$ cat src/rtl/fifo_tx_stream.sv
// APB-fed FIFO serialiser: words pushed over APB leave as a bit stream, one bit per RATE_DIV clks, strobed by IQ_rate.
// Latency: first strobe RATE_DIV+1 clks after the start edge; backpressure: pslverr on push to a full FIFO, pready always 1.
module fifo_tx_stream #(
    parameter int DATA_WIDTH = 8,
    parameter int DEPTH      = 64,
    parameter int RATE_DIV   = 25,
    parameter int LSB_FIRST  = 1,
    parameter int AFULL_THR  = DEPTH - 4
) (
    input  logic                  clk,
    input  logic                  reset_n,
    input  logic                  psel,
    input  logic                  penable,
    input  logic                  pwrite,
    input  logic [1:0]            paddr,
    input  logic [DATA_WIDTH-1:0] pwdata,
    output logic [15:0]           prdata,
    output logic                  pready,
    output logic                  pslverr,
    input  logic                  en_IQ,
    output logic                  data_out,
    output logic                  IQ_rate,
    output logic [1:0]            mem_state
);
    localparam int AW = $clog2(DEPTH);
    localparam int DW = $clog2(RATE_DIV);
    localparam int BW = $clog2(DATA_WIDTH + 1);
    localparam logic [AW:0]    LVL_FULL  = (AW + 1)'(DEPTH);
    localparam logic [AW:0]    LVL_AFULL = (AW + 1)'(AFULL_THR);
    localparam logic [DW-1:0]  DIV_LAST  = DW'(RATE_DIV - 1);
    localparam logic [BW-1:0]  BIT_LAST  = BW'(DATA_WIDTH - 1);

    typedef enum logic [1:0] {IDLE, LOAD, SHIFT} state_t;

    logic [DATA_WIDTH-1:0] mem [DEPTH];
    logic [AW-1:0]         wptr, rptr;
    logic [AW:0]           level, level_nxt;
    logic [1:0]            mem_state_nxt;
    logic                  underflow;
    state_t                state, state_nxt;
    logic [DW-1:0]         div;
    logic [BW-1:0]         bitcnt;
    logic [DATA_WIDTH-1:0] shreg;
    logic                  access, full, empty, push, pop, tick, set_uf, clr_uf, cur_bit;

    assign access  = psel & penable;
    assign full    = (level == LVL_FULL);
    assign empty   = (level == '0);
    assign push    = access & pwrite & (paddr == 2'd0) & ~full;
    assign clr_uf  = access & pwrite & (paddr == 2'd1) & pwdata[0];
    assign pready  = 1'b1;
    assign tick    = (state == SHIFT) && (div == DIV_LAST);
    assign cur_bit = (LSB_FIRST != 0) ? shreg[0] : shreg[DATA_WIDTH-1];

    always_comb begin
        prdata  = '0;
        pslverr = 1'b0;
        if (access) begin
            case (paddr)
                2'd0: pslverr = ~pwrite | full;
                2'd1: begin
                    if (!pwrite) begin
                        prdata[AW:0] = level;
                        prdata[13]   = empty;
                        prdata[14]   = full;
                        prdata[15]   = underflow;
                    end
                end
                default: pslverr = 1'b1;
            endcase
        end
    end

    // The next word is popped on the last bit's tick so back-to-back words keep the bit period.
    always_comb begin
        state_nxt = state;
        pop       = 1'b0;
        set_uf    = 1'b0;
        case (state)
            IDLE: if (en_IQ && !empty) state_nxt = LOAD;
            LOAD: begin
                pop       = 1'b1;
                state_nxt = SHIFT;
            end
            SHIFT: begin
                if (tick && bitcnt == BIT_LAST) begin
                    if (en_IQ && !empty) begin
                        pop = 1'b1;
                    end else begin
                        state_nxt = IDLE;
                        set_uf    = en_IQ;
                    end
                end
            end
            default: state_nxt = IDLE;
        endcase
    end

    always_comb begin
        level_nxt = level;
        if (push && !pop)
            level_nxt = level + 1'b1;
        else if (!push && pop)
            level_nxt = level - 1'b1;

        if (level_nxt == LVL_FULL)
            mem_state_nxt = 2'b11;
        else if (level_nxt >= LVL_AFULL)
            mem_state_nxt = 2'b10;
        else if (level_nxt == '0)
            mem_state_nxt = 2'b00;
        else
            mem_state_nxt = 2'b01;
    end

    always_ff @(posedge clk) begin
        if (push) mem[wptr] <= pwdata;
    end

    always_ff @(posedge clk) begin
        if (!reset_n) begin
            wptr      <= '0;
            rptr      <= '0;
            level     <= '0;
            mem_state <= 2'b00;
            underflow <= 1'b0;
            state     <= IDLE;
            div       <= '0;
            bitcnt    <= '0;
            shreg     <= '0;
            data_out  <= 1'b0;
            IQ_rate   <= 1'b0;
        end else begin
            state     <= state_nxt;
            level     <= level_nxt;
            mem_state <= mem_state_nxt;
            IQ_rate   <= tick;
            if (push) wptr <= wptr + 1'b1;
            if (pop)  rptr <= rptr + 1'b1;
            if (set_uf)
                underflow <= 1'b1;
            else if (clr_uf)
                underflow <= 1'b0;
            if (state != SHIFT || tick)
                div <= '0;
            else
                div <= div + 1'b1;
            if (tick) begin
                data_out <= cur_bit;
                bitcnt   <= bitcnt + 1'b1;
                shreg    <= (LSB_FIRST != 0) ? (shreg >> 1) : (shreg << 1);
            end
            if (pop) begin
                shreg  <= mem[rptr];
                bitcnt <= '0;
            end
        end
    end
endmodule
$ cat config.mk
export PLATFORM = asap7
export DESIGN_NAME = fifo_tx_stream
export DESIGN_NICKNAME = d
export VERILOG_FILES = /design/src/rtl/fifo_tx_stream.sv
export SDC_FILE = /design/constraint.sdc
export NUM_CORES = 1
export LEC_CHECK = 0
export BUFFER_PORTS_ARGS = -buffer_cell BUFx2_ASAP7_75t_R
export CAP_MARGIN = 10
export CELL_PAD_IN_SITES_DETAIL_PLACEMENT = 0
export CELL_PAD_IN_SITES_GLOBAL_PLACEMENT = 2
export CORE_MARGIN = 1
export CORE_UTILIZATION = 38
export CORNER = TC
export CTS_CLUSTER_DIAMETER = 50
export CTS_CLUSTER_SIZE = 20
export DETAILED_ROUTE_END_ITERATION = 12
export HOLD_SLACK_MARGIN = 8.0
export PLACE_DENSITY_LB_ADDON = 0.1
export RECOVER_POWER = 50
export SYNTH_ARGS = -nofsm -noshare
export SYNTH_HDL_FRONTEND = slang
export SYNTH_SLANG_ARGS = --single-unit
$ cat constraint.sdc
# times in ps, capacitances in fF
create_clock -name clk -period 370 [get_ports clk]
set_input_delay 18.5 -clock clk [delete_from_list [all_inputs] [get_ports clk]]
set_output_delay 18.5 -clock clk [all_outputs]
set_load 0.5 [all_outputs]
-- Word level (Yosys, flattened, before mapping)
Memories as Yosys holds them, arrays and structs flattened. A register that Yosys moved wholly into a read port is not among the register bits.
Index checks and enable logic that the tools add are counted.
- flip-flop bits (word level): 43
- RAM bits: 512
- input bits: 16
- output and inout bits: 22
- word-level logic and storage cells: 89
- memories: 1
- $add $sub $neg: 6
- order comparisons: 1
- equal/unequal tests: 11
- muxes and demuxes: 31
- bitwise logic cells: 10
- reductions and logical operators: 18
- memory list (memory ; depth ; bits a word ; read ports ; clocked after memory_dff ; wr ports ; line ; source):
    mem ; 64 ; 8 ; 1 ; 1 ; 1 ; 35 ; logic [DATA_WIDTH-1:0] mem [DEPTH];
- operator list (operator ; number):
    7-bit two-way mux ; 5
    8-bit two-way mux ; 2
    7-bit equality test (second input constant) ; 2
    7-bit logical NOT ; 2
    6-bit by 1-bit adder with 6-bit output (second input constant) ; 2
    6-bit two-way mux ; 2
    1-bit two-way mux ; 11
    2-bit two-way mux ; 5
    3-bit two-way mux ; 3
    7-bit by 1-bit adder with 7-bit output (second input constant) ; 1
    7-bit by 6-bit >= comparator with 1-bit output (second input constant) ; 1
    7-bit by 1-bit subtractor with 7-bit output (second input constant) ; 1
    1-bit bitwise AND ; 6
    2-bit != test (second input constant) ; 3
    2-bit case mux with 3 select lines ; 1
    5-bit by 1-bit adder with 5-bit output (second input constant) ; 1
    5-bit equality test (second input constant) ; 1
    1-bit logical AND ; 5
    4-bit by 1-bit adder with 4-bit output (second input constant) ; 1
    2-bit by 1-bit equality test with 1-bit output (second input constant) ; 2
    4-bit by 3-bit equality test with 1-bit output (second input constant) ; 1
    2-bit logical NOT ; 2
    1-bit case mux with 2 select lines ; 2
    2-bit nonzero test ; 2
    8 further kinds ; 13

-- Depth between registers and ports, before layout
Gate-level depths: netlist (run 1).
- depth in word-level cells: 13
- mapped depth: 11
- depth with buffers taken out: 8

-- Worst setup path after synthesis (run 1)
OpenSTA, ideal clock, no wires.
- path type: reg-to-reg
- start: reg level[3]
- end: reg with a tool-made name
- setup time: 20.1 ps
- arrival: 346.5 ps
- data required time: 349.9 ps
- setup slack: 3.3 ps
- stages on the path, launching flop included: 9
- buffers on the path: 0
- period minus slack after synthesis: 366.7 ps
- cells stage by stage: DFFHQNx1 > AND4x2 > AO21x1 > OR4x1 > AND2x4 > OR4x1 > OR2x2 > XOR2x2 > AND2x2
- RTL lines (item ; line ; source):
    start: declaration ; 37 ; logic [AW:0] level, level_nxt;
    start signal: assignment ; 135 ; level <= level_nxt;

==> impl_metrics.ini, run 1 <==
[setup_path]
cp_max_fo = 8
r2r_slack_ps = -9
cp.arrival_ps = 464
end_kind = register
critPathKind = reg2reg
r2r_end = shreg[2]$_SDFFE_PN0P_
reg2regPathDepth = 10
critPathLaunchType = register
crit_required_ps = 456

[pwr]
power_density_nw_per_um2 = 9671
p_leak_nw = 456.5
ir_drop_mv = 6.297

[synthesis]
synth_area_per_cell_um2 = 0.1239
synth_area_leaders = DFFHQNx1 41%, NAND2x1 14%, OA21x2 10%
async_flop_share = 0
yosys.area.top_type_share = 0.4128
synth.distinct_cells = 38
ys_seq_elements = 561
netlist_instances = 3198
yosysTopAreaCell = DFFHQNx1
ys_seq_area_frac = 0.4128
yosysWarnings = 1
synth_area_um2 = 396.3
synth_ff_type = DFFHQNx1

[detailed_routing]
drtAntennaViolNets = 0
drt_iter0_markers = 494
drc = 0
routedWlPerCell_um = 2.942
vias_per_cell = 7.910
vias = 27589
routed_wl_um = 10260
first_pass_iters = 6

[die]
dieArea_um2 = 1176
io_pins = 38
initial_core_util = 0.3826
rows = 119
fp.coreArea_um2 = 1036
die_w_um = 34.29
die_h_um = 34.29

[clocking]
clk_latency_ps = 99
cts_sinks = 561
clk_transition_reported_paths_ps = 17
htreeDepth = 2
cts_made_buffers = 34
root_buffer = BUFx8
cts_max_path_buffers = 3
cts_tree = done

[global_routing]
grtUsageTotal = 0.1011
grt_pass1_vias = 23801
grt_overflow = 0
grt_pass1_wl_um = 14760
grt_max_degree = 60

[placement]
portBuffers = 30
hpwl_um = 6547
gp_congestion = 0.5733
place_area_um2 = 401.4

[flow_run]
cap_violations = 0

[sta]
finalSetupTns_ps = -38.54
fmax_mhz = 2642
rsz0062_at_grt = yes
worst_pin_slew_ps = 186.9
setup_ws_ps = -8.567
min_period_ps = 378.6
timing.slew.headroom = 0.4160
whs_ps = 14.48
finalMaxSlewViolations = 0
post-route-period-util = 1.023
final-setup-viol-count = 9
final_hold_viol_count = 0
final.setup_skew_ps = 10.06

[layout]
drive_gt1_frac = 0.3257
syn_to_final_growth_pct = 6.034
design_area_um2 = 420.2
nets = 3193
layout_common_cells = 636 x NAND2x1, 557 x DFFHQNx1, 402 x OA21x2
antenna_cells = 0
final_common_cell = NAND2x1

[run_status]
outcome = complete, but fails checks
violations = negative setup slack

[worst_hold_path]
min_to = mem[44][0]$_DFFE_PP_
whs_path_depth = 4
hp-start = pwdata[0]
hp-class = in2reg
-- repair_timing --
item / in CTS / in global routing
gates resized for setup: 36 / 24
setup buffers: 7 / 8
endpoints found under the setup margin: 9 / 45
endpoints found under the hold margin: 181 / 3
cloned: 3 / 4
hold buffers: 33 / 1
pin swaps: 2 / 23
-- area by class of cell --
type | instances | area, um2
inverters | 276 | 12.16
flip-flops and latches | 561 | 163.7
well taps | 298 | 8.690
multi-input cells | 2052 | 197.0
tie cells | 7 | 0.3062
clock buffers | 47 | 11.37
fillers | 5182 | 615.6
clock inverters | 2 | 0.5540
repair buffers | 245 | 26.42
-- registers in the layout, indices dropped and copies added, names as in the netlist, named ones only --
register   cells
rptr           6
wptr           6
shreg          8
div            5
mem_state      2
level          7
bitcnt         4
underflow      1
data_out       1
mem          512
state          2
IQ_rate        1
-- kinds of logic after synthesis --
logic type,count (synthesis),share of synthesized area
other cells,2,0.0002208
flops,561,0.4128
simple gates,1171,0.2615
buf+inv,583,0.08988
compound gates,868,0.2304
xor+xnor,13,0.005261
-- synth_stat cells (2+ instances only) --
master,instances
DFFHQNx1,561
XNOR2x2,8
BUFx3,31
OR3x1,193
OR5x1,2
AND3x1,83
OAI21x1,16
AOI211x1,4
BUFx6f,4
OR2x2,29
NOR3x1,4
OR3x2,2
NAND2x1,636
OR4x1,17
INVx1,276
AO21x1,176
AND4x1,20
AOI21x1,8
OA211x2,251
AO32x1,3
AOI221x1,3
AND2x2,32
BUFx2,269
NOR2x1,147
OA21x2,402
AND5x1,2
XOR2x2,5
BUFx12f,2
OA31x2,3
-- power by group --
part | switching, W | internal, W
combinational | 0.000396 | 0.000482
sequential | 0.0000350 | 0.00187
clock | 0.000642 | 0.000641
-- how the worst max path moves through the flow --
stage | start | end | slack [ps] | depth (start not counted)
detailed placement | register | shreg[4]$_SDFFE_PN0P_ | -14 | 10
finish | register | shreg[2]$_SDFFE_PN0P_ | -9 | 10
global route | register | shreg[3]$_SDFFE_PN0P_ | -15 | 11
CTS | register | shreg[7]$_SDFFE_PN0P_ | -1 | 11
global placement | register | shreg[4]$_SDFFE_PN0P_ | -16 | 10
floorplan | level[3]$_SDFF_PN0_ | register | 3 | 8
-- critical path, stage by stage (launching register included) --
cell	delay, ps
DFFHQNx3	80
INVx5	23
BUFx12f	26
BUFx6f	21
OA211x2	38
OR3x1	33
OA211x2	38
OR3x1	34
AND3x1	21
OR3x1	29
AND4x1	17
-- through the flow --
step                cells  total power [W]  worst slack (ps)  utilization
floorplan            3203         0.002652             3.323            -
global placement     3384         0.002804            -15.70       0.3875
detailed placement   3384         0.002803            -14.12       0.3875
finish               3488         0.004064            -8.567       0.4057
CTS                  3476         0.004079            -1.057       0.4044
global route         3488         0.004173            -14.68       0.4057
-- metal layers --
metal	routed length [um]	track usage
M7	0	0
M6	0	0
M5	153	0.01286
M4	612	0.01584
M3	4726	0.1945
M2	4768	0.2691
Note: power is estimated with default switching activity, not from simulation.
==> run 2: changes to the inputs <==
ABC_CLOCK_PERIOD_IN_PS = 370   (was unset)
SETUP_SLACK_MARGIN = 2.0   (was unset)
==> impl_metrics.ini, run 2 (same netlist as run 1, synthesis figures left out) <==
[sta]
min_period_ps = 379.7
rsz0062_at_grt = yes
timing.slew.headroom = 0.4195
finalMaxSlewViolations = 0
final-setup-viol-count = 7
post-route-period-util = 1.026
finalSetupTns_ps = -30.33
fmax_mhz = 2634
setup_ws_ps = -9.666
final_hold_viol_count = 0
worst_pin_slew_ps = 185.7
final.setup_skew_ps = 9.774

[layout]
final_common_cell = NAND2x1
layout_common_cells = 636 x NAND2x1, 557 x DFFHQNx1, 402 x OA21x2
largest_reg_flops = 512
antenna_cells = 0
nets = 3211
top_register = mem
reg_top3 = mem x512, shreg x8, level x7
fill_cells = 5186
design_area_um2 = 422.6
syn_to_final_growth_pct = 6.645
drive_gt1_frac = 0.3295
layoutNonFillerInstCount = 3506

[clocking]
root_buffer = BUFx8
cts_sinks = 561
cts_made_buffers = 34
cts_max_path_buffers = 3
htreeDepth = 2
clk_latency_ps = 96
clk_transition_reported_paths_ps = 16
cts_tree = done

[setup_path]
crit_required_ps = 462
critical-path-max-stage-delay_ps = 77
critPathLaunchType = register
end_kind = register
cp_cell_sequence = BUFx6f, BUFx6f, INVx2, BUFx6f, AO21x1, AOI211x1, AO21x1, AO21x1, OA211x2, OR3x1, AND4x1
critPathSlowestCell = DFFHQNx3
critPathKind = reg2reg
cp_max_fo = 10
cp.arrival_ps = 472

[pwr]
total_power_w = 0.004073
ir_drop_mv = 6.274
swShare = 0.2635
p_leak_nw = 462.7
p_sw_w = 0.001073
p_seq_frac = 0.468
power_density_nw_per_um2 = 9637
p_comb_frac = 0.218
p_int_w = 0.002999
p_clk_frac = 0.315

[detailed_routing]
vias = 27623
drtAntennaViolNets = 0
routed_wl_um = 10310
routedWlPerCell_um = 2.940
drt_iter0_markers = 452
first_pass_iters = 6
vias_per_cell = 7.879
drc = 0

[placement]
gp_congestion = 0.5733
dp_slack_ps = -14.12
place_area_um2 = 401.4
dp.cells = 3384
portBuffers = 30
hpwl_um = 6547

[die]
initial_core_util = 0.3826
die_h_um = 34.29
fp.coreArea_um2 = 1036
rows = 119
dieArea_um2 = 1176
io_pins = 38
die_w_um = 34.29

[global_routing]
grtUsageTotal = 0.1013
grt_pass1_wl_um = 14800
grt_max_degree = 60
grt_overflow = 0
grt_pass1_vias = 23843

[run_status]
outcome = complete, but fails checks
violations = negative setup slack

[flow_run]
cap_violations = 0

[worst_hold_path]
hp-class = in2reg
run 2: power by group through the flow:
stage | combinational, W | clock (W) | sequential [W]
after floorplan | 0.000691 | 0 | 0.00196
after global placement | 0.000842 | 0 | 0.00196
after detailed placement | 0.000841 | 0 | 0.00196
after CTS | 0.000870 | 0.00131 | 0.00191
after global routing | 0.000925 | 0.00136 | 0.00190
final | 0.000887 | 0.00128 | 0.00190
run 2: per-layer routing:
| layer | track usage | vias up | routed length (um) |
|---|---|---|---|
| M6 | 0 | 2 | 0 |
| M3 | 0.1953 | 1193 | 4753 |
| M2 | 0.2696 | 15813 | 4769 |
| M5 | 0.01286 | 2 | 147 |
| M4 | 0.01588 | 93 | 633 |
| M7 | 0 | - | 5 |
| M1 | - | 10520 | - |
run 2: what timing repair did:
item | CTS | global route
gates cloned | 5 | 8
hold buffers | 34 | 1
pin swaps | 2 | 51
hold endpoints to repair | 181 | 3
resized for setup | 48 | 38
setup buffers | 14 | 13
endpoints found under the setup margin | 12 | 51
run 2: cell type report:
class                           count  area (um2)  share of cell area
Tap cell                          298       8.690             0.02056
Timing Repair Buffer              263       28.71             0.06793
Clock buffer                       47       11.37             0.02691
Clock inverter                      2      0.5540            0.001311
Sequential cell                   561       163.7              0.3873
Inverter                          276       12.16             0.02877
Multi-Input combinational cell   2052       197.2              0.4665
Tie cell                            7      0.3062           0.0007245
run 2: final timing paths:
| check | slack, ps | depth (start not counted) | to | startpoint |
|---|---|---|---|---|
| min reg2reg | 60 | 2 | register | rptr[3]$_SDFFE_PN0P_ |
| max reg2reg | -10 | 11 | shreg[2]$_SDFFE_PN0P_ | register |
| min | 14 | 4 | mem[44][0]$_DFFE_PP_ | pwdata[0] |
| max | -10 | 11 | shreg[2]$_SDFFE_PN0P_ | register |
run 2: metrics by stage:
step	hold slack, ps	util
floorplan	41.41	-
global placement	52.82	0.3875
detailed placement	53.17	0.3875
CTS	8.087	0.4057
global route	9.916	0.4080
finish	13.84	0.4080
run 2: critical path, delay by kind of cell, from the launching register on:
family | cells | cell delay [ps]
AO/OA/AOI/OAI | 5 | 145
buffers and inverters | 4 | 96
flip-flops | 1 | 77
AND/OR/NAND/NOR | 2 | 47
==> run 3: changes to the inputs <==
RECOVER_POWER = unset   (was 50)
==> impl_metrics.ini, run 3 (same netlist as run 1, synthesis figures left out) <==
[setup_path]
critPathSlowestCell = DFFHQNx3
crit_buf_inv = 4
cp_max_fo = 10
cp_cell_sequence = BUFx6f, BUFx6f, INVx2, BUFx6f, AO21x1, AOI211x1, AO21x1, AO21x1, OA211x2, OR3x1, AND4x1
cp.arrival_ps = 472
reg2regPathDepth = 11
path_depth = 11
crit_required_ps = 462
end_kind = register
critical-path-max-stage-delay_ps = 77
path_delay_family = compound AO/OA/AOI/OAI gates
critPathKind = reg2reg
critPathLaunchType = register

[layout]
largest_reg_flops = 512
final_common_cell = NAND2x1
top_register = mem
layoutNonFillerInstCount = 3506
layout_common_cells = 636 x NAND2x1, 557 x DFFHQNx1, 402 x OA21x2
syn_to_final_growth_pct = 6.935
design_area_um2 = 423.8
nets = 3211
fill_cells = 5156
reg_top3 = mem x512, shreg x8, level x7
antenna_cells = 0
final_util = 0.4091
drive_gt1_frac = 0.3310

[sta]
whs_ps = 14.61
min_period_ps = 379.2
final.setup_skew_ps = 10.02
rsz0062_at_grt = yes
fmax_mhz = 2637
timing.slew.headroom = 0.4178
post-route-period-util = 1.025
finalSetupTns_ps = -28.97
final-setup-viol-count = 5
finalMaxSlewViolations = 0
worst_pin_slew_ps = 186.3
setup_ws_ps = -9.223
final_hold_viol_count = 0

[clocking]
cts_made_buffers = 34
root_buffer = BUFx8
htreeDepth = 2
cts_tree = done
cts_sinks = 561
clk_latency_ps = 96
clk_transition_reported_paths_ps = 16
cts_max_path_buffers = 3

[placement]
portBuffers = 30
hpwl_um = 6547
gp_congestion = 0.5733
place_area_um2 = 401.4
dp.cells = 3384

[die]
rows = 119
initial_core_util = 0.3826
die_h_um = 34.29
io_pins = 38
dieArea_um2 = 1176
fp.coreArea_um2 = 1036
die_w_um = 34.29

[detailed_routing]
routedWlPerCell_um = 2.941
wl_m3_um = 4747
wl_m4_um = 652
drtAntennaViolNets = 0
vias_per_cell = 7.878
drt_iter0_markers = 416
m2_length_um = 4752
drc = 0
first_pass_iters = 6
vias = 27621
routed_wl_um = 10310

[global_routing]
grt_pass1_vias = 23843
grt_max_degree = 60
grt_pass1_wl_um = 14800
grtUsageTotal = 0.1013
grt_overflow = 0

[pwr]
p_int_w = 0.003003
p_leak_nw = 467.4
p_comb_frac = 0.219
p_clk_frac = 0.314
p_sw_w = 0.001073
swShare = 0.2632
power_density_nw_per_um2 = 9620
ir_drop_mv = 6.274
p_seq_frac = 0.467

[worst_hold_path]
whs_path_depth = 4
hp-class = in2reg

[run_status]
outcome = complete, but fails checks
violations = negative setup slack

[flow_run]
cap_violations = 0
-- run 3: stage by stage --
| stage | power [W] | setup slack [ps] |
|---|---|---|
| 2_1_floorplan | 0.002652 | 3.323 |
| 3_3_place_gp | 0.002804 | -15.70 |
| 3_5_place_dp | 0.002803 | -14.12 |
| 4_1_cts | 0.004082 | -2.608 |
| 5_1_grt | 0.004187 | -16.85 |
| 6_report | 0.004077 | -9.223 |
-- run 3: worst reg2reg max path, delay by kind of cell (launching register included) --
family | cells | stage delay, ps
DFF | 1 | 77
and+or+nand+nor | 2 | 47
AOI/OAI and AO/OA | 5 | 154
buffers and inverters | 4 | 97
-- run 3: routing by layer --
metal	track usage	share of wire	vias up
M3	0.1953	0.46	1242
M2	0.2696	0.46	15757
M6	0	0	0
M7	0	0	-
M5	0.01286	0.016	0
M4	0.01588	0.063	102
M1	-	-	10520
-- run 3: path summary, 6_finish.rpt --
path / start / endpoint / slack [ps]
max: register / shreg[2]$_SDFFE_PN0P_ / -9
min: pwdata[0] / mem[44][0]$_DFFE_PP_ / 15
max reg2reg: register / shreg[2]$_SDFFE_PN0P_ / -9
min reg2reg: rptr[3]$_SDFFE_PN0P_ / register / 60
-- run 3: cell type report --
type	instances	area [um2]	share of cell area
Multi-Input combinational cell	2052	197.2	0.4654
Sequential cell	561	163.7	0.3862
Timing Repair Buffer	263	29.79	0.07029
Inverter	276	12.16	0.02869
Clock buffer	47	11.37	0.02684
Tap cell	298	8.690	0.02051
Clock inverter	2	0.5540	0.001307
Tie cell	7	0.3062	0.0007225
-- run 3: what timing repair did --
| action | 4_1_cts | 5_1_grt |
|---|---|---|
| gates resized for setup | 48 | 38 |
| endpoints found under the setup margin | 12 | 51 |
| pin swaps | 2 | 51 |
| gates cloned | 5 | 8 |
| setup buffers | 14 | 13 |
| hold buffers | 34 | 1 |
| endpoints found under the hold margin | 181 | 3 |
-- run 3: power by group through the flow --
| stage | registers, W | clock network, W | logic, W |
|---|---|---|---|
| after global placement | 0.00196 | 0 | 0.000842 |
| after floorplan | 0.00196 | 0 | 0.000691 |
| after CTS | 0.00191 | 0.00131 | 0.000870 |
| after detailed placement | 0.00196 | 0 | 0.000841 |
| final | 0.00190 | 0.00128 | 0.000891 |
| after global routing | 0.00190 | 0.00136 | 0.000930 |
